File: src/rtl/mips_pkg.sv
// -----------------------------------------------------------------------------
// mips_pkg
// Shared definitions for the MIPS pipeline front end.
//   XLEN / JIDX_W       : datapath width and J-format jump index width
//   DEFAULT_RESET_PC    : PC loaded on reset
//   DEFAULT_NOP_INSTR   : bubble instruction (sll $0,$0,0)
//   pc_sel_e            : next-PC source select
//   word_align()        : clears the two byte-offset bits of an address
// -----------------------------------------------------------------------------
package mips_pkg;

    localparam int XLEN   = 32;
    localparam int JIDX_W = 26;

    localparam logic [XLEN-1:0] DEFAULT_RESET_PC  = 32'h0000_0000;
    localparam logic [XLEN-1:0] DEFAULT_NOP_INSTR = 32'h0000_0000;

    typedef enum logic [1:0] {
        SEL_SEQ = 2'd0,
        SEL_BR  = 2'd1,
        SEL_JMP = 2'd2
    } pc_sel_e;

    // Instruction addresses are always word aligned; masking keeps every
    // input bit referenced so no bit is left dangling.
    function automatic logic [XLEN-1:0] word_align(input logic [XLEN-1:0] addr);
        return addr & 32'hFFFF_FFFC;
    endfunction

endpackage

File: src/rtl/if_id_reg.sv
// -----------------------------------------------------------------------------
// if_id_reg
// IF/ID pipeline register with squash, load and hold behaviour.
//   clk          : rising-edge clock
//   rst_n        : synchronous active-low reset
//   i_squash     : load the bubble (NOP, valid=0) but still capture PC+4
//   i_load       : capture a fetched instruction (valid=1)
//   i_instr      : fetched instruction word
//   i_pc_plus4   : PC+4 of the fetched instruction
//   o_instr      : registered instruction
//   o_pc_plus4   : registered PC+4
//   o_valid      : register holds a real instruction
// With neither i_squash nor i_load the contents hold (stall).
// -----------------------------------------------------------------------------
module if_id_reg
    import mips_pkg::*;
#(
    parameter logic [XLEN-1:0] NOP_INSTR = DEFAULT_NOP_INSTR
) (
    input  logic            clk,
    input  logic            rst_n,
    input  logic            i_squash,
    input  logic            i_load,
    input  logic [XLEN-1:0] i_instr,
    input  logic [XLEN-1:0] i_pc_plus4,
    output logic [XLEN-1:0] o_instr,
    output logic [XLEN-1:0] o_pc_plus4,
    output logic            o_valid
);

    logic [XLEN-1:0] r_instr;
    logic [XLEN-1:0] r_pc_plus4;
    logic            r_valid;

    // Squash wins over load; the caller keeps i_load low during a squash anyway.
    always_ff @(posedge clk) begin
        if (!rst_n) begin
            r_instr    <= NOP_INSTR;
            r_pc_plus4 <= '0;
            r_valid    <= 1'b0;
        end else if (i_squash) begin
            r_instr    <= NOP_INSTR;
            r_pc_plus4 <= i_pc_plus4;
            r_valid    <= 1'b0;
        end else if (i_load) begin
            r_instr    <= i_instr;
            r_pc_plus4 <= i_pc_plus4;
            r_valid    <= 1'b1;
        end
    end

    assign o_instr    = r_instr;
    assign o_pc_plus4 = r_pc_plus4;
    assign o_valid    = r_valid;

endmodule

File: src/rtl/if_stage_pc_unit.sv
// -----------------------------------------------------------------------------
// if_stage_pc_unit
// Instruction-fetch stage: PC register, next-PC selection, IF/ID register
// and a counter of valid instructions loaded into IF/ID.
//   clk             : rising-edge clock
//   rst_n           : synchronous active-low reset (highest priority)
//   imem_instr      : instruction word read combinationally at imem_addr
//   stall           : hold PC, IF/ID and fetch_count; redirects ignored
//   flush           : squash IF/ID (overrides stall)
//   jump_en         : j/jal taken in ID (beats branch_en)
//   jump_target28   : instr_index << 2 from ID
//   branch_en       : branch taken in ID
//   branch_target   : absolute branch target from ID
//   imem_addr       : current PC
//   if_id_instr     : IF/ID instruction
//   if_id_pc_plus4  : IF/ID PC+4
//   if_id_valid     : IF/ID holds a real instruction
//   fetch_count     : number of valid instructions loaded into IF/ID
// -----------------------------------------------------------------------------
module if_stage_pc_unit
    import mips_pkg::*;
#(
    parameter logic [XLEN-1:0] RESET_PC  = DEFAULT_RESET_PC,
    parameter logic [XLEN-1:0] NOP_INSTR = DEFAULT_NOP_INSTR
) (
    input  logic              clk,
    input  logic              rst_n,
    input  logic [XLEN-1:0]   imem_instr,
    input  logic              stall,
    input  logic              flush,
    input  logic              jump_en,
    input  logic [JIDX_W+1:0] jump_target28,
    input  logic              branch_en,
    input  logic [XLEN-1:0]   branch_target,
    output logic [XLEN-1:0]   imem_addr,
    output logic [XLEN-1:0]   if_id_instr,
    output logic [XLEN-1:0]   if_id_pc_plus4,
    output logic              if_id_valid,
    output logic [XLEN-1:0]   fetch_count
);

    logic [XLEN-1:0] r_pc;
    logic [XLEN-1:0] r_fetch_count;

    logic [XLEN-1:0] w_pc_plus4;
    logic [XLEN-1:0] w_jump_target;
    logic [XLEN-1:0] w_branch_target;
    logic [XLEN-1:0] w_pc_next;
    logic [XLEN-1:0] w_if_id_pc_plus4;
    pc_sel_e         w_pc_sel;
    logic            w_redirect;
    logic            w_squash;
    logic            w_load;

    // Natural 32-bit wrap: 0xFFFF_FFFC + 4 = 0.
    assign w_pc_plus4 = r_pc + 32'd4;

    // The jump sitting in IF/ID supplies the segment bits of its own PC+4.
    assign w_jump_target   = word_align({w_if_id_pc_plus4[XLEN-1:JIDX_W+2], jump_target28});
    assign w_branch_target = word_align(branch_target);

    // A stalled ID stage has not really resolved its control flow yet.
    assign w_redirect = (jump_en | branch_en) & ~stall;
    assign w_squash   = flush | w_redirect;
    assign w_load     = ~stall & ~w_squash;

    always_comb begin
        w_pc_sel = SEL_SEQ;
        if (jump_en) begin
            w_pc_sel = SEL_JMP;
        end else if (branch_en) begin
            w_pc_sel = SEL_BR;
        end
    end

    always_comb begin
        w_pc_next = w_pc_plus4;
        case (w_pc_sel)
            SEL_JMP: w_pc_next = w_jump_target;
            SEL_BR:  w_pc_next = w_branch_target;
            default: w_pc_next = w_pc_plus4;
        endcase
    end

    // A flush alone does not stop the PC; only stall freezes it.
    always_ff @(posedge clk) begin
        if (!rst_n) begin
            r_pc <= RESET_PC;
        end else if (!stall) begin
            r_pc <= w_pc_next;
        end
    end

    always_ff @(posedge clk) begin
        if (!rst_n) begin
            r_fetch_count <= '0;
        end else if (w_load) begin
            r_fetch_count <= r_fetch_count + 32'd1;
        end
    end

    if_id_reg #(
        .NOP_INSTR (NOP_INSTR)
    ) u_if_id_reg (
        .clk        (clk),
        .rst_n      (rst_n),
        .i_squash   (w_squash),
        .i_load     (w_load),
        .i_instr    (imem_instr),
        .i_pc_plus4 (w_pc_plus4),
        .o_instr    (if_id_instr),
        .o_pc_plus4 (w_if_id_pc_plus4),
        .o_valid    (if_id_valid)
    );

    assign imem_addr      = r_pc;
    assign if_id_pc_plus4 = w_if_id_pc_plus4;
    assign fetch_count    = r_fetch_count;

endmodule
File: config.mk
export PLATFORM = asap7
export DESIGN_NAME = if_stage_pc_unit
export DESIGN_NICKNAME = d
export VERILOG_FILES = /design/src/rtl/mips_pkg.sv /design/src/rtl/if_id_reg.sv /design/src/rtl/if_stage_pc_unit.sv
export SDC_FILE = /design/constraint.sdc
export NUM_CORES = 1
export LEC_CHECK = 0
export ABC_AREA = 0
export BUFFER_PORTS_ARGS = -buffer_cell BUFx4_ASAP7_75t_R
export CORE_MARGIN = 1
export CORE_UTILIZATION = 48
export CORNER = TC
export CTS_CLUSTER_SIZE = 14
export DETAILED_ROUTE_END_ITERATION = 7
export HOLD_SLACK_MARGIN = 8.0
export PLACE_DENSITY = 0.79
export RECOVER_POWER = 100
export SLEW_MARGIN = 20
export SYNTH_ARGS = -nofsm -noshare
export SYNTH_HDL_FRONTEND = slang
export SYNTH_SLANG_ARGS = --single-unit
File: constraint.sdc
# times in ps, capacitances in fF
create_clock -name clk -period 270 [get_ports clk]
set_input_delay 13.5 -clock clk [delete_from_list [all_inputs] [get_ports clk]]
set_output_delay 13.5 -clock clk [all_outputs]
set_load 1 [all_outputs]
File: asap7_excerpts/config.mk
# Excerpt of asap7/config.mk
# A value set with ?= is a default, which the design's own settings replace.
export DONT_USE_CELLS          = *x1p*_ASAP7* *xp*_ASAP7*
export DONT_USE_CELLS          += SDF* ICG*
export IO_PLACER_H             ?= M4
export IO_PLACER_V             ?= M5
export MIN_ROUTING_LAYER       ?= M2
export MIN_CLK_ROUTING_LAYER   ?= M4
export MAX_ROUTING_LAYER       ?= M7
File: asap7_excerpts/tech.lef
# Excerpt of asap7/lef/asap7_tech_1x_201209.lef
LAYER M2
  TYPE ROUTING ;
  DIRECTION HORIZONTAL ;
  WIDTH 0.018 ;
  PITCH 0.045 0.036 ;
END M2
LAYER M3
  TYPE ROUTING ;
  DIRECTION VERTICAL ;
  PITCH 0.036 ;
  WIDTH 0.018 ;
END M3
LAYER M4
  TYPE ROUTING ;
  DIRECTION HORIZONTAL ;
  PITCH 0.048 ;
  WIDTH 0.024 ;
END M4
LAYER M5
  TYPE ROUTING ;
  DIRECTION VERTICAL ;
  PITCH 0.048 ;
  WIDTH 0.024 ;
END M5
LAYER M6
  TYPE ROUTING ;
  DIRECTION HORIZONTAL ;
  PITCH 0.064 ;
  WIDTH 0.032 ;
END M6
LAYER M7
  TYPE ROUTING ;
  DIRECTION VERTICAL ;
  PITCH 0.064 ;
  WIDTH 0.032 ;
  TYPE ROUTING ;
  DIRECTION VERTICAL ;
END M7
# Excerpt of asap7/lef/asap7sc7p5t_28_R_1x_220121a.lef
SITE asap7sc7p5t
  CLASS CORE ;
  SIZE 0.054 BY 0.270 ;
END asap7sc7p5t
File: asap7_excerpts/setRC.tcl
# Excerpt of asap7/setRC.tcl
# kohm/um and fF/um, for estimates until the routed wires are extracted.
set_layer_rc -layer M2 -resistance 4.62311E-02 -capacitance 1.84542E-01
set_layer_rc -layer M3 -resistance 3.63251E-02 -capacitance 1.53955E-01
set_layer_rc -layer M4 -resistance 2.03083E-02 -capacitance 1.89434E-01
set_layer_rc -layer M5 -resistance 1.93005E-02 -capacitance 1.71593E-01
set_layer_rc -layer M6 -resistance 1.18619E-02 -capacitance 1.76146E-01
set_layer_rc -layer M7 -resistance 1.25311E-02 -capacitance 1.47030E-01
set_wire_rc -signal -resistance 3.23151E-02 -capacitance 1.73323E-01
set_wire_rc -clock -resistance 5.13971E-02 -capacitance 1.44549E-01
File: asap7_excerpts/cells.lib
/* Parts of the Liberty data used for synthesis and timing (excerpt, values as in the source).
   Cells: for some kinds of gate, the type with the most instances after synthesis (run 1). Some
   cells of the worst setup path after synthesis (run 1) are included. Some of that path's arcs have
   their delay table, with only the index points near the path's slews and loads. Where several
   tables fit an arc's edges, the slowest sets its delay; tables that set no delay on this path are
   left out. Further tables are examples, with their first few index points only. All files have the
   units and conditions of the first. Other cells, attributes and tables are omitted. */
/* asap7/lib/NLDM/asap7sc7p5t_AO_RVT_TT_nldm_211120.lib.gz */
library (asap7sc7p5t_AO_RVT_TT_nldm_211120) {
  delay_model : table_lookup;
  capacitive_load_unit (1,ff);
  leakage_power_unit : "1pW";
  time_unit : "1ps";
  voltage_unit : "1V";
  nom_temperature : 25;
  nom_voltage : 0.7;
  operating_conditions (PVT_0P7V_25C) {
    process : 1;
    temperature : 25;
    voltage : 0.7;
  }
  lu_table_template (delay_template_7x7_x1) {
    variable_1 : input_net_transition;
    variable_2 : total_output_net_capacitance;
  }
  cell (AO21x1_ASAP7_75t_R) {
    area : 0.08748;
    pin (Y) {
      direction : output;
      function : "(A1 * A2) + (B)";
      max_capacitance : 46.08;
      timing () {
        related_pin : "A2";
        timing_sense : positive_unate;
        timing_type : combinational;
        cell_rise (delay_template_7x7_x1) {
          index_1 ("5, 10, 20, 40");
          index_2 ("0.72, 1.44");
          values ( \
            "16.8038, 20.1051", \
            "18.3292, 21.6238", \
            "21.2231, 24.5057", \
            "25.2341, 28.6033" \
          );
        }
      }
    }
    pin (A1) {
      direction : input;
      capacitance : 0.556025;
    }
    pin (A2) {
      direction : input;
      capacitance : 0.57002;
    }
    pin (B) {
      direction : input;
      capacitance : 0.570737;
    }
  }
  cell (AO32x1_ASAP7_75t_R) {
    area : 0.11664;
    pin (Y) {
      direction : output;
      function : "(A1 * A2 * A3) + (B1 * B2)";
      max_capacitance : 46.08;
      timing () {
        related_pin : "B1";
        timing_sense : positive_unate;
        timing_type : combinational;
        when : "(A1 * A2 * !A3 * B2)";
        cell_rise (delay_template_7x7_x1) {
          index_1 ("10, 20, 40");
          index_2 ("0.72, 1.44, 2.88");
          values ( \
            "24.3975, 28.3548, 35.023", \
            "27.4928, 31.416, 38.1013", \
            "33.0769, 37.0781, 43.7982" \
          );
        }
      }
    }
    pin (A1) {
      direction : input;
      capacitance : 0.502399;
    }
    pin (A2) {
      direction : input;
      capacitance : 0.416872;
    }
    pin (A3) {
      direction : input;
      capacitance : 0.465327;
    }
    pin (B1) {
      direction : input;
      capacitance : 0.443051;
    }
    pin (B2) {
      direction : input;
      capacitance : 0.401133;
    }
  }
}
/* asap7/lib/NLDM/asap7sc7p5t_INVBUF_RVT_TT_nldm_220122.lib.gz */
library (asap7sc7p5t_INVBUF_RVT_TT_nldm_211120) {
  lu_table_template (delay_template_7x7_x1) {
    variable_1 : input_net_transition;
    variable_2 : total_output_net_capacitance;
  }
  cell (BUFx2_ASAP7_75t_R) {
    area : 0.0729;
    leakage_power () {
      value : 136.426;
    }
    pin (Y) {
      direction : output;
      function : "A";
      max_capacitance : 92.16;
      timing () {
        related_pin : "A";
        timing_sense : positive_unate;
        timing_type : combinational;
        cell_fall (delay_template_7x7_x1) {
          index_1 ("20, 40");
          index_2 ("5.76, 11.52, 23.04");
          values ( \
            "32.0155, 41.7962, 60.6564", \
            "38.7057, 48.4234, 67.1997" \
          );
        }
      }
    }
    pin (A) {
      direction : input;
      capacitance : 0.534279;
    }
  }
  cell (BUFx3_ASAP7_75t_R) {
    area : 0.08748;
    pin (Y) {
      direction : output;
      function : "A";
      max_capacitance : 92.16;
      timing () {
        related_pin : "A";
        timing_sense : positive_unate;
        timing_type : combinational;
        cell_fall (delay_template_7x7_x1) {
          index_1 ("5, 10, 20");
          index_2 ("5.76, 11.52");
          values ( \
            "22.6254, 29.2754", \
            "24.3236, 30.9962", \
            "27.9728, 34.4761" \
          );
        }
      }
    }
    pin (A) {
      direction : input;
      capacitance : 0.62959;
    }
  }
  cell (INVx1_ASAP7_75t_R) {
    area : 0.04374;
    leakage_power () {
      value : 51.1588;
    }
    pin (Y) {
      direction : output;
      function : "!A";
      max_capacitance : 46.08;
    }
    pin (A) {
      direction : input;
      capacitance : 0.619928;
    }
  }
}
/* asap7/lib/NLDM/asap7sc7p5t_OA_RVT_TT_nldm_211120.lib.gz */
library (asap7sc7p5t_OA_RVT_TT_nldm_211120) {
  cell (OA21x2_ASAP7_75t_R) {
    area : 0.10206;
    leakage_power () {
      value : 177.822;
    }
    pin (Y) {
      direction : output;
      function : "(A1 * B) + (A2 * B)";
      max_capacitance : 92.16;
    }
    pin (A1) {
      direction : input;
      capacitance : 0.554684;
    }
    pin (A2) {
      direction : input;
      capacitance : 0.584891;
    }
    pin (B) {
      direction : input;
      capacitance : 0.572654;
    }
  }
}
/* asap7/lib/NLDM/asap7sc7p5t_SEQ_RVT_TT_nldm_220123.lib */
library (asap7sc7p5t_SEQ_RVT_TT_nldm_220123) {
  lu_table_template (delay_template_7x7) {
    variable_1 : input_net_transition;
    variable_2 : total_output_net_capacitance;
  }
  power_lut_template (passive_power_template_7x1) {
    variable_1 : input_transition_time;
  }
  cell (DFFHQNx1_ASAP7_75t_R) {
    area : 0.2916;
    leakage_power () {
      value : 229.737;
    }
    pin (QN) {
      direction : output;
      function : "IQN";
      max_capacitance : 46.08;
      timing () {
        related_pin : "CLK";
        timing_sense : non_unate;
        timing_type : rising_edge;
        cell_fall (delay_template_7x7) {
          index_1 ("5, 10");
          index_2 ("2.88, 5.76, 11.52");
          values ( \
            "58.9449, 71.3712, 92.0028", \
            "60.6831, 73.1098, 93.7363" \
          );
        }
      }
    }
    pin (CLK) {
      direction : input;
      capacitance : 0.474736;
      internal_power () {
        when : "(!D * !QN)";
        fall_power (passive_power_template_7x1) {
          index_1 ("5, 10, 20");
          values ( \
            "0.573837, 0.570405, 0.564506" \
          );
        }
      }
    }
    pin (D) {
      direction : input;
      capacitance : 0.558822;
    }
    ff (IQN,IQNN) {
      clocked_on : "CLK";
      next_state : "!D";
    }
  }
}
/* asap7/lib/NLDM/asap7sc7p5t_SIMPLE_RVT_TT_nldm_211120.lib.gz */
library (asap7sc7p5t_SIMPLE_RVT_TT_nldm_211120) {
  lu_table_template (delay_template_7x7_x1) {
    variable_1 : input_net_transition;
    variable_2 : total_output_net_capacitance;
  }
  cell (NAND2x1_ASAP7_75t_R) {
    area : 0.08748;
    leakage_power () {
      value : 91.2355;
    }
    pin (Y) {
      direction : output;
      function : "(!A) + (!B)";
      max_capacitance : 46.08;
    }
    pin (A) {
      direction : input;
      capacitance : 0.990183;
    }
    pin (B) {
      direction : input;
      capacitance : 0.990331;
    }
  }
  cell (NOR2x1_ASAP7_75t_R) {
    area : 0.08748;
    pin (Y) {
      direction : output;
      function : "(!A * !B)";
      max_capacitance : 46.08;
      timing () {
        related_pin : "A";
        timing_sense : negative_unate;
        timing_type : combinational;
        cell_rise (delay_template_7x7_x1) {
          index_1 ("20, 40");
          index_2 ("0.72, 1.44, 2.88");
          values ( \
            "13.4771, 16.6966, 22.4117", \
            "16.7342, 20.6124, 27.3509" \
          );
        }
      }
    }
    pin (A) {
      direction : input;
      capacitance : 1.00136;
    }
    pin (B) {
      direction : input;
      capacitance : 1.01718;
    }
  }
  cell (OR3x1_ASAP7_75t_R) {
    area : 0.08748;
    pin (Y) {
      direction : output;
      function : "(A) + (B) + (C)";
      max_capacitance : 46.08;
      timing () {
        related_pin : "A";
        timing_sense : positive_unate;
        timing_type : combinational;
        cell_fall (delay_template_7x7_x1) {
          index_1 ("5, 10, 20");
          index_2 ("2.88, 5.76");
          values ( \
            "35.2803, 45.5561", \
            "36.3023, 46.604", \
            "39.1567, 49.4658" \
          );
        }
      }
    }
    pin (A) {
      direction : input;
      capacitance : 0.591509;
    }
    pin (B) {
      direction : input;
      capacitance : 0.553062;
    }
    pin (C) {
      direction : input;
      capacitance : 0.553348;
    }
  }
}
Word-level counts from Yosys, hierarchy flattened
Index checks and enable logic that the tools add are counted.
W data, S select, Z words.
- add/sub/neg operators: 2
- muxes and demuxes: 5
- reduce and logical (&&, ||, !) cells: 2
- bitwise operators: 7
- equality and inequality tests: 2
- operators by type and width (operator ; count):
    $mux W32 ; 2
    $pmux W32 S2 ; 1
    $add A32 B1 Y32 const B ; 1
    $add A32 B3 Y32 const B ; 1
    $not A1 Y1 ; 3
    $and A1 B1 Y1 ; 2
    $eq A2 B1 Y1 const B ; 1
    $eq A2 B2 Y1 const B ; 1
    $mux W2 ; 1
    $or A1 B1 Y1 ; 2
    $reduce_bool A2 Y1 ; 1
    $reduce_or A2 Y1 ; 1
    $mux W1 ; 1
- input bits: 98
- bits in registers: 129
- output and inout port bits: 129

Logic depth before layout (Yosys ltp)
Gate-level depths: netlist (run 1).
- depth after elaboration: 7
- gate-level depth with buffers: 8
- depth with buffers taken out: 5

Cells and area by module
From an unflattened synthesis (run 1), not the netlist that was laid out.
- cells, all modules: 827
- area, all modules: 103.970 µm²
- modules (own cells, without submodules) (module ; area an instance (µm²) ; seq. area each (µm²) ; cells each ; times used):
    if_stage_pc_unit ; 57.649 ; 18.079 ; 472 ; 1
    if_id_reg ; 46.321 ; 18.954 ; 355 ; 1

Worst setup path after synthesis (run 1)
OpenSTA, ideal clock, no wires.
- path kind: register -> register
- start point: register r_pc[3], in the netlist imem_addr[3]
- end point: register u_if_id_reg.r_pc_plus4[26], in the netlist u_if_id_reg.o_pc_plus4[26]
- data required time: 249.6 ps
- period minus slack after synthesis: 299.9 ps
- setup slack: -29.9 ps
- cell stages (with the launch flop): 8
- arrival time: 279.5 ps
- path buffers: 2
- path through: DFFHQNx1 OR5x1 BUFx3 OR3x1 BUFx2 NOR2x1 AO21x1 AO32x1
- longest elaborated chain between the ends: 3
- ends and longest elaborated chain (item ; line ; text):
    from (decl) ; if_stage_pc_unit.sv:42 ; logic [XLEN-1:0] r_pc;
    from (signal assigned) ; if_stage_pc_unit.sv:90 ; r_pc <= w_pc_next;
    $add A32 B3 Y32 (*) ; if_stage_pc_unit.sv:56 ; assign w_pc_plus4 = r_pc + 32'd4;
    $mux W32 ; if_id_reg.sv:45 ; end else if (i_load) begin
    $mux W32 (*) ; if_id_reg.sv:41 ; end else if (i_squash) begin
    to (signal assigned) ; if_id_reg.sv:43 ; r_pc_plus4 <= i_pc_plus4;
    to (signal assigned) ; if_id_reg.sv:47 ; r_pc_plus4 <= i_pc_plus4;
    to (decl) ; if_id_reg.sv:32 ; logic [XLEN-1:0] r_pc_plus4;
Every way passes the cells marked *; elsewhere a longest branch is shown, timed or not. The select of a mux whose other input is x is not followed.
A chain may end at the register's enable or synchronous reset.

Final worst setup path (run 1)
- start point: register r_pc[18], in the netlist imem_addr[18]
- end point: register r_pc[30], in the netlist imem_addr[30]
- longest elaborated chain between the ends: 2
- ends and longest elaborated chain (item ; line ; text):
    $add A32 B3 Y32 ; if_stage_pc_unit.sv:56 ;
    $pmux W32 S2 ; if_stage_pc_unit.sv:78 ; case (w_pc_sel)
Every way passes these cells.

The excerpt's cells in the synthesized netlist (run 1)
- instances and area (cell type ; count ; total area (µm²)):
    INVx1 ; 135 ; 5.905
    DFFHQNx1 ; 125 ; 36.450
    OA21x2 ; 54 ; 5.511
    NAND2x1 ; 52 ; 4.549
    BUFx2 ; 48 ; 3.499
    OR3x1 ; 38 ; 3.324
    AO21x1 ; 32 ; 2.799
    AO32x1 ; 15 ; 1.750
    NOR2x1 ; 6 ; 0.525
    BUFx3 ; 5 ; 0.437
    other types (23) ; 263 ; 29.277
    all cells ; 773 ; 94.026

Worst setup path after synthesis (run 1), arc by arc
OpenSTA, ideal clock, no wires.
- path kind: register -> register
- clock arrival at the launching flip-flop: 0.0 ps
- arcs (cell type ; pins ; transitions ; input transition (ps) ; fanout ; output load (fF) ; arc delay (ps) ; output arrival (ps)):
    DFFHQNx1 ; CLK->QN ; rise->fall ; 0.0 ; 6 ; 3.70 ; 60.7 ; 60.7
    OR5x1 ; B->Y ; fall->fall ; 40.1 ; 1 ; 0.63 ; 47.3 ; 108.1
    BUFx3 ; A->Y ; fall->fall ; 15.6 ; 8 ; 5.93 ; 26.6 ; 134.6
    OR3x1 ; A->Y ; fall->fall ; 17.9 ; 7 ; 4.16 ; 43.1 ; 177.8
    BUFx2 ; A->Y ; fall->fall ; 34.5 ; 10 ; 6.98 ; 38.9 ; 216.7
    NOR2x1 ; A->Y ; fall->rise ; 28.0 ; 2 ; 1.14 ; 16.8 ; 233.5
    AO21x1 ; A2->Y ; rise->rise ; 19.2 ; 2 ; 0.86 ; 21.6 ; 255.1
    AO32x1 ; B1->Y ; rise->rise ; 12.7 ; 1 ; 0.56 ; 24.3 ; 279.5
- arrival time: 279.5 ps
- data required time: 249.6 ps
- setup slack: -29.9 ps

==> results of run 1 <==
area by class of cell:
class	count	area [um^2]	share of cell area (%)
sequential	125	36.5	25.2
clock inverter	10	1.24	0.856
multi-input combinational	457	47.5	32.8
inverter	135	5.90	4.08
tie	4	0.175	0.121
tap	102	2.97	2.05
timing repair buffer	519	45.4	31.4
clock buffer	22	5.09	3.52
worst max-delay path: cells and delay by family (launching register included):
family             cells  cell delay (ps)
DFF                    1               55
AOI/OAI and AO/OA      2               60
and+or+nand+nor        3              158
Yosys cell counts:
master,n
AO32x1_ASAP7_75t_R,15
AND2x2_ASAP7_75t_R,36
NOR3x1_ASAP7_75t_R,2
OR4x1_ASAP7_75t_R,23
AND3x2_ASAP7_75t_R,1
OR5x1_ASAP7_75t_R,8
AND4x1_ASAP7_75t_R,7
OA21x2_ASAP7_75t_R,54
AO221x1_ASAP7_75t_R,20
AO222x2_ASAP7_75t_R,1
AO31x2_ASAP7_75t_R,1
XOR2x2_ASAP7_75t_R,1
OAI21x1_ASAP7_75t_R,23
AO22x1_ASAP7_75t_R,3
BUFx6f_ASAP7_75t_R,2
AND5x1_ASAP7_75t_R,1
INVx1_ASAP7_75t_R,135
XNOR2x2_ASAP7_75t_R,13
NOR2x1_ASAP7_75t_R,6
BUFx3_ASAP7_75t_R,5
BUFx2_ASAP7_75t_R,48
NAND2x1_ASAP7_75t_R,52
DFFHQNx1_ASAP7_75t_R,125
OA211x2_ASAP7_75t_R,46
AOI22x1_ASAP7_75t_R,4
AND3x1_ASAP7_75t_R,43
OR3x2_ASAP7_75t_R,1
OR3x1_ASAP7_75t_R,38
OR2x2_ASAP7_75t_R,14
AOI21x1_ASAP7_75t_R,10
AOI221x1_ASAP7_75t_R,2
AO21x1_ASAP7_75t_R,32
TIELOx1_ASAP7_75t_R,1
repair_timing:
action	in CTS	in global routing
endpoints found under the hold margin	69	1
hold buffers	193	1
resized for setup	1	8
pin swaps	27	30
gates cloned	0	0
setup buffers	7	5
endpoints found under the setup margin	22	42
cell families after synthesis:
group / after synthesis
simple gates: 232
other cells: 1
flops: 125
compound gates: 211
xor+xnor: 14
buf+inv: 190
state kept, by name (all words and copies together) (netlist names):
signal                  flops
u_if_id_reg.o_valid         1
fetch_count                32
u_if_id_reg.o_instr        32
imem_addr                  30
u_if_id_reg.o_pc_plus4     30
worst paths after layout:
kind                                          from                                to  slack [ps]
setup reg to reg        imem_addr[18]$_SDFFE_PN0N_        imem_addr[30]$_SDFFE_PN0N_         -12
hold reg to reg   u_if_id_reg.o_valid$_SDFFE_PP0P_  u_if_id_reg.o_valid$_SDFFE_PP0P_          54
hold / removal                   branch_target[10]        imem_addr[10]$_SDFFE_PN0N_          13
setup / recovery        imem_addr[18]$_SDFFE_PN0N_        imem_addr[30]$_SDFFE_PN0N_         -12
power by group through the flow:
| stage | combinational, mW | sequential, mW | clock, mW |
|---|---|---|---|
| finish | 0.257 | 0.581 | 0.685 |
| global route | 0.267 | 0.581 | 0.707 |
| CTS | 0.256 | 0.582 | 0.686 |
| detailed placement | 0.213 | 0.599 | 0 |
| global placement | 0.213 | 0.598 | 0 |
| floorplan | 0.115 | 0.602 | 0 |
per-stage QoR:
stage | std cells | hold slack [ps] | TNS (ps)
CTS | 1368 | 8.69 | -59.1
detailed placement | 1136 | 53.5 | -78.7
global route | 1374 | 8.68 | -240
finish | 1374 | 12.6 | -84.0
floorplan | 776 | 26.7 | -351
global placement | 1136 | 52.8 | -39.9
routing by layer:
| layer | part of all wire (%) | routed length, um | vias to the layer above |
|---|---|---|---|
| M1 | - | - | 3621 |
| M2 | 35 | 976 | 4748 |
| M3 | 49 | 1360 | 702 |
| M4 | 12 | 345 | 143 |
| M5 | 3.5 | 98 | 0 |
| M6 | 0 | 0 | 0 |
| M7 | 0 | 0 | - |
==> reports/results.txt, run 1 <==
In the synthesized netlist, the number of instances is 773. The run gives 3540 MHz as the maximum clock frequency. For the starting utilization of the core area, the log shows 49.0%.

The clock slew at the register clock pins of the worst setup and hold paths came out at 16 ps. The simple logic cell fraction of the synthesized area was 22.5%; the data arrival time of the critical path was 358 ps. Relative max-transition margin: 28.6%.

Global routing consumed, on the M2 layer, 28.2% of the routing resources. Summing the areas of all compound-gate instances in the mapped netlist gives 25.5% of the synthesized area. Proportion of total power due to net switching: 24.6%.

At the end of the flow the core is filled with cells to 75.5%. For this run, global-route usage on M3 was measured as 26.8%. The library cells used most frequently in the layout, excluding fill and tap cells, are BUFx2_ASAP7_75t_R, BUFx4_ASAP7_75t_R, INVx1_ASAP7_75t_R, DFFHQNx1_ASAP7_75t_R, OA21x2_ASAP7_75t_R. The finished cells cover 145 um^2. The cell area after placement came out at 124 um^2. The cell depth of the worst min-delay path was 5. The cell at the slowest stage of the critical path was OR5x1_ASAP7_75t_R. The number of detailed-route iterations in the first pass is 4, and the biggest fanout along the worst timing path is 5. The critical path goes through OR5x1 -> OR4x1 -> OR3x1 -> AO21x1 -> OA211x2. After synthesis, the mean cell area works out to 0.122 um^2. For this design the top-level I/O count stands at 227. For the core region area, the log shows 192 um^2. Count of endpoints failing hold in the final timing report: 0. Setup repair after global routing could not meet its margin everywhere. The run gives 0 as the final antenna-violating net count. Per report_power, the sequential group accounts for 38.1% of the total. The synthesized netlist occupies a cell area of 94.0 um^2. The post-route netlist has 56.8% of its cells at a drive strength greater than 1. In this run, the number of DRC markers left after iteration 0 of detailed routing was 223. The weighted congestion at the end of routability-driven global placement is 0.578, and the number of global-route vias before repair is 8703. The worst hold path belongs to the class in -> reg. For this design the ratio of total power to cell area is 10500 nW/um^2. TritonCTS built the clock tree. In the final design database the tool counted 1357 nets. For the worst voltage drop across the vdd grid, the log shows 4.99 mV.

The library cell used most frequently in the layout, excluding fill and tap cells, is BUFx2_ASAP7_75t_R. For the number of unique standard cell types used by synthesis, the log shows 33. Dividing the final minimum period by the clock period gives 105%. The run finished, with violations left. Timing analysis after detailed placement gives a worst setup slack of -12.8 ps.

The via count is 9214. CTS placed an instance of BUFx4_ASAP7_75t_R at the clock tree root. For the worst flop-to-flop path, the logic depth is 5.

The count of inserted antenna diode cells is 0, and the final critical path time including I/O delays and setup is 282 ps. The leakage power total is 156 nW. In the routed design, unresolved DRC markers number 0. The vias per cell is 6.71, and the count of final max-slew check failures is 0.

The worst setup path is of the reg -> reg kind. The run gives 69 as the maximum number of pins on one net before global-route repair. The post-layout worst setup margin came out at -12.2 ps. The worst setup path is captured at a register. The checks that failed: setup timing. Measured along the y axis, the die boundary spans 16.0 um. The longest clock path from root to sink contains 2 buffers. The run gives 0 as the aggregate global routing overflow.

The run gives 4370 um as the wire length of the first global-routing pass. The run gives 5.18 ps as the final worst clock skew. Of all cell types, the one taking the most synthesized area is DFFHQNx1_ASAP7_75t_R. The count of warnings emitted by yosys was 1; the total detailed-routing wirelength was 2780 um.

The area growth from synthesis to layout is 53.9%. The number of clock buffers added by TritonCTS is 17. The logs give 4 for the H-tree depth reported by CTS and 346 ps for the required time of the worst setup path. The sum of internal, switching and leakage power is 1.52 mW, and the xor/xnor share of the synthesized area is 2.39%. The run gives 1860 um as the half-perimeter wire length of the detailed placement result.

The category of the worst setup path launch point is a register. The tools report the internal power consumption as 1.15 mW. The tools report the reported max-cap violation count as 0.

The die covers 256 um^2. The main combinational cell family by area after synthesis is compound AO/OA/AOI/OAI gates. In this design, the stage delay of the slowest critical-path cell is 66 ps. For the total setup violations reported at the end of the flow, the log shows 19. The total of fill cells in the finished design came out at 871.

Placement row count: 51. The fraction of the mapped netlist area in adder cells was 0%. For the pin with the worst max-slew slack, the measured transition is 229 ps.

The tools report the sequential area share after synthesis as 38.8%. At the later pin of the worst-skew pair, clock insertion delay measures 84 ps. The clock network accounts for 45.0% of the total power. The net load switching power was 375 uW.

By area the synthesized netlist is led by DFFHQNx1_ASAP7_75t_R, INVx1_ASAP7_75t_R, OA21x2_ASAP7_75t_R. Of the total power, combinational logic draws 16.9%. The flip-flop and latch count after synthesis was 125; the number of clock sinks was 125. Global router's overall resource usage: 13.1%. Area share of the leading cell type in the synthesized netlist: 38.8%.

The count of input and output buffers came out at 218. The average routed wire per standard cell was 2.02 um. For this run, global-route usage on M4 was measured as 5.35%. The most utilized layer in the global route result is M2. In this run the horizontal extent of the chip is 16.0 um.
Note: power is estimated with default switching activity, not from simulation.
==> inputs of run 2 (changes only) <==
--- a/constraint.sdc
+++ b/constraint.sdc
@@ -4,2 +4,2 @@
 set_output_delay 13.5 -clock clk [all_outputs]
-set_load 1 [all_outputs]
+set_load 0.5 [all_outputs]
==> reports/results.txt, run 2 (synthesis gave the netlist of run 1 again) <==
In the layout the commonest cells are BUFx2_ASAP7_75t_R, BUFx4_ASAP7_75t_R, INVx1_ASAP7_75t_R, DFFHQNx1_ASAP7_75t_R, BUFx3_ASAP7_75t_R. The run gives 36.5 um^2 (unchanged) as the flip-flop and latch area. The clock slew at the register clock pins of the worst setup and hold paths was 14 ps (-2 ps). The cell family contributing the most delay on the critical path is simple AND/OR/NAND/NOR gates. The final clock period utilization by the worst path is 105% (+0.73 points). The run gives 0 (unchanged) as the count of endpoints failing hold in the final timing report. TritonCTS built the clock tree.

The total of fill cells in the finished design is 921 (+5.7%), and the relative max-transition margin is 58.1% (+29 points). Setup repair after global routing could not meet its margin everywhere. The tools report the weighted congestion at the end of routability-driven global placement as 0.586 (+1.4%).

The slew at the pin closest to its max-slew limit is 134 ps (-94.4 ps), and the final worst clock skew is 5.64 ps (+0.457 ps). The tools report the number of detailed-route iterations in the first pass as 4 (unchanged). The final reports fail on setup timing.

The die extent in x works out to 16.0 um (unchanged). STA classifies the critical path endpoint as a register. The delay contributed by the slowest stage of the critical path was 65 ps (-2 ps). The type of the worst setup path is reg -> reg. The worst hold slack after final layout was 11.8 ps (-0.887 ps); the data arrival time of the critical path was 352 ps (-6 ps). The layout overhead on the synthesized area was 54.0% (about the same). The tools report the count of inserted antenna diode cells as 0 (unchanged).

The most common library cell in the layout ignoring fill and taps was BUFx2_ASAP7_75t_R. Total setup violations reported at the end of the flow: 27 (+8). The H-tree depth reported by CTS came out at 4 (unchanged).

The number of global-route vias before repair came out at 8763 (+0.69%). For the number of buffers added by the clock tree synthesis step, the log shows 17 (unchanged). The power per cell area was 9790 nW/um^2 (-7.0%); the final critical path time including I/O delays and setup was 284 ps (+1.98 ps).

CTS placed an instance of BUFx4_ASAP7_75t_R at the clock tree root. The number of buffers on the longest clock path is 2 (unchanged), and the count of input and output buffers is 218 (unchanged). The tools report the required time of the worst setup path as 338 ps (-8 ps). The die boundary height works out to 16.0 um (unchanged).

The biggest fanout along the worst timing path is 6 (+1), and the maximum clock frequency is 3520 MHz (-0.70%). The tools report the top-level port count as 227 (unchanged). The leakage power total came out at 157 nW (+0.55%). The run finished, with violations left. Walking the worst path, the cells encountered are OR4x1 -> OR5x1 -> OR3x2 -> OR3x1 -> AOI21x1. The count of final max-slew check failures is 0 (unchanged). Number of clock sinks: 125 (unchanged). For the total detailed-routing wirelength, the log shows 2820 um (+1.5%). The worst setup path is launched from a register. The worst voltage drop across the vdd grid came out at 3.70 mV (-26%).

Layout cell share with drive strength beyond 1: 57.2% (+0.45 points). The post-layout worst setup margin is -14.2 ps (-1.98 ps). The number of buffer and inverter instances along the worst setup path is 0 (unchanged). The final antenna-violating net count was 0 (unchanged).

On the critical path, the stage with the largest delay is an instance of OR5x1_ASAP7_75t_R. For the sum of internal, switching and leakage power, the log shows 1.42 mW (-6.9%). The half-perimeter wire length of the detailed placement result came out at 1830 um (-1.6%). The average routed wire per standard cell works out to 2.05 um (+1.2%).

The maximum number of pins on one net before global-route repair is 54 (-22%), and the final-stage net count is 1361 (+0.29%). The run gives 192 um^2 (unchanged) as the core region area. The tools report the starting utilization of the core area as 49.0% (unchanged).

Area of the die: 256 um^2 (unchanged). Via count: 9280 (+0.72%). The aggregate global routing overflow was 0 (unchanged); the global router's overall resource usage was 13.2% (+0.069 points). The initial DRC count was 223 (unchanged). The placement row count was 51 (unchanged). The wire length of the first global-routing pass is 4400 um (+0.73%), and the multi-input logic area is 47.9 um^2 (+0.80%). The class of the tightest hold or removal check is in -> reg.

The residual DRC count was 0 (unchanged). The vias per cell is 6.73 (+0.42%), and the reported max-cap violation count is 0 (unchanged). Later-pin clock latency in the skew report: 84 ps (about the same).
run 2: cell count changes in the layout (fill, tap and decap cells not counted), moves of 2 or more:
| cell | previous run | this run |
|---|---|---|
| INVx6_ASAP7_75t_R | 4 | 1 |
| BUFx3_ASAP7_75t_R | 40 | 62 |
| NOR3x2_ASAP7_75t_R | 0 | 2 |
| BUFx24_ASAP7_75t_R | 3 | 0 |
| BUFx2_ASAP7_75t_R | 252 | 234 |
| NOR3x1_ASAP7_75t_R | 2 | 0 |
| INVx3_ASAP7_75t_R | 2 | 4 |
run 2: metrics by stage:
| step | setup slack [ps] | area, um^2 | util [%] | TNS (ps) | std cells |
|---|---|---|---|---|---|
| floorplan | -23.0 | 94.3 | - | -351 | 776 |
| global placement | -22.0 | 124 | 64.5 | -188 | 1136 |
| detailed placement | -23.2 | 124 | 64.5 | -231 | 1136 |
| CTS | -10.2 | 144 | 75.2 | -83.0 | 1370 |
| global route | -21.5 | 145 | 75.5 | -343 | 1378 |
| finish | -14.2 | 145 | 75.5 | -195 | 1378 |
run 2: power breakdown:
group,internal (mW),switching [mW]
Sequential,0.572,0.00917
Clock,0.335,0.248
Combinational,0.153,0.101
Total,1.06,0.358
run 2: cell type report:
cell class	count	area share [%]
Clock buffer	22	2.88
Inverter	135	4.08
Tap cell	102	2.05
Clock inverter	10	0.785
Timing Repair Buffer	523	31.8
Sequential cell	125	25.2
Tie cell	4	0.121
Multi-Input combinational cell	457	33.1
run 2: path summary, 6_finish.rpt:
kind | cells past startpoint | endpoint | slack, ps | start
worst max-delay path | 5 | fetch_count[27]$_SDFFE_PN0P_ | -14 | fetch_count[3]$_SDFFE_PN0P_
worst min-delay path | 5 | imem_addr[31]$_SDFFE_PN0N_ | 12 | branch_target[31]
worst max register to register | 5 | fetch_count[27]$_SDFFE_PN0P_ | -14 | fetch_count[3]$_SDFFE_PN0P_
worst min register to register | 1 | u_if_id_reg.o_valid$_SDFFE_PP0P_ | 54 | u_if_id_reg.o_valid$_SDFFE_PP0P_
run 2: layer usage:
| layer | track usage [%] | up-vias | routed length (um) |
|---|---|---|---|
| M1 | - | 3627 | - |
| M2 | 28.8 | 4812 | 979 |
| M3 | 26.3 | 722 | 1370 |
| M4 | 4.75 | 119 | 358 |
| M5 | 4.58 | 0 | 118 |
| M6 | 0 | 0 | 0 |
| M7 | 0 | - | 0 |
run 2: repair_timing:
action	CTS	global route
setup buffers	8	7
gates resized for setup	4	7
cloned	0	0
hold buffers	194	3
endpoints found under the hold margin	70	3
pin swaps	16	31
endpoints found under the setup margin	27	41
run 2: worst min-delay path, cell delays in order:
cell and delay [ps]:
BUFx2_ASAP7_75t_R 15, BUFx4_ASAP7_75t_R 24, BUFx2_ASAP7_75t_R 19, AOI221x1_ASAP7_75t_R 16, AOI221x1_ASAP7_75t_R 17
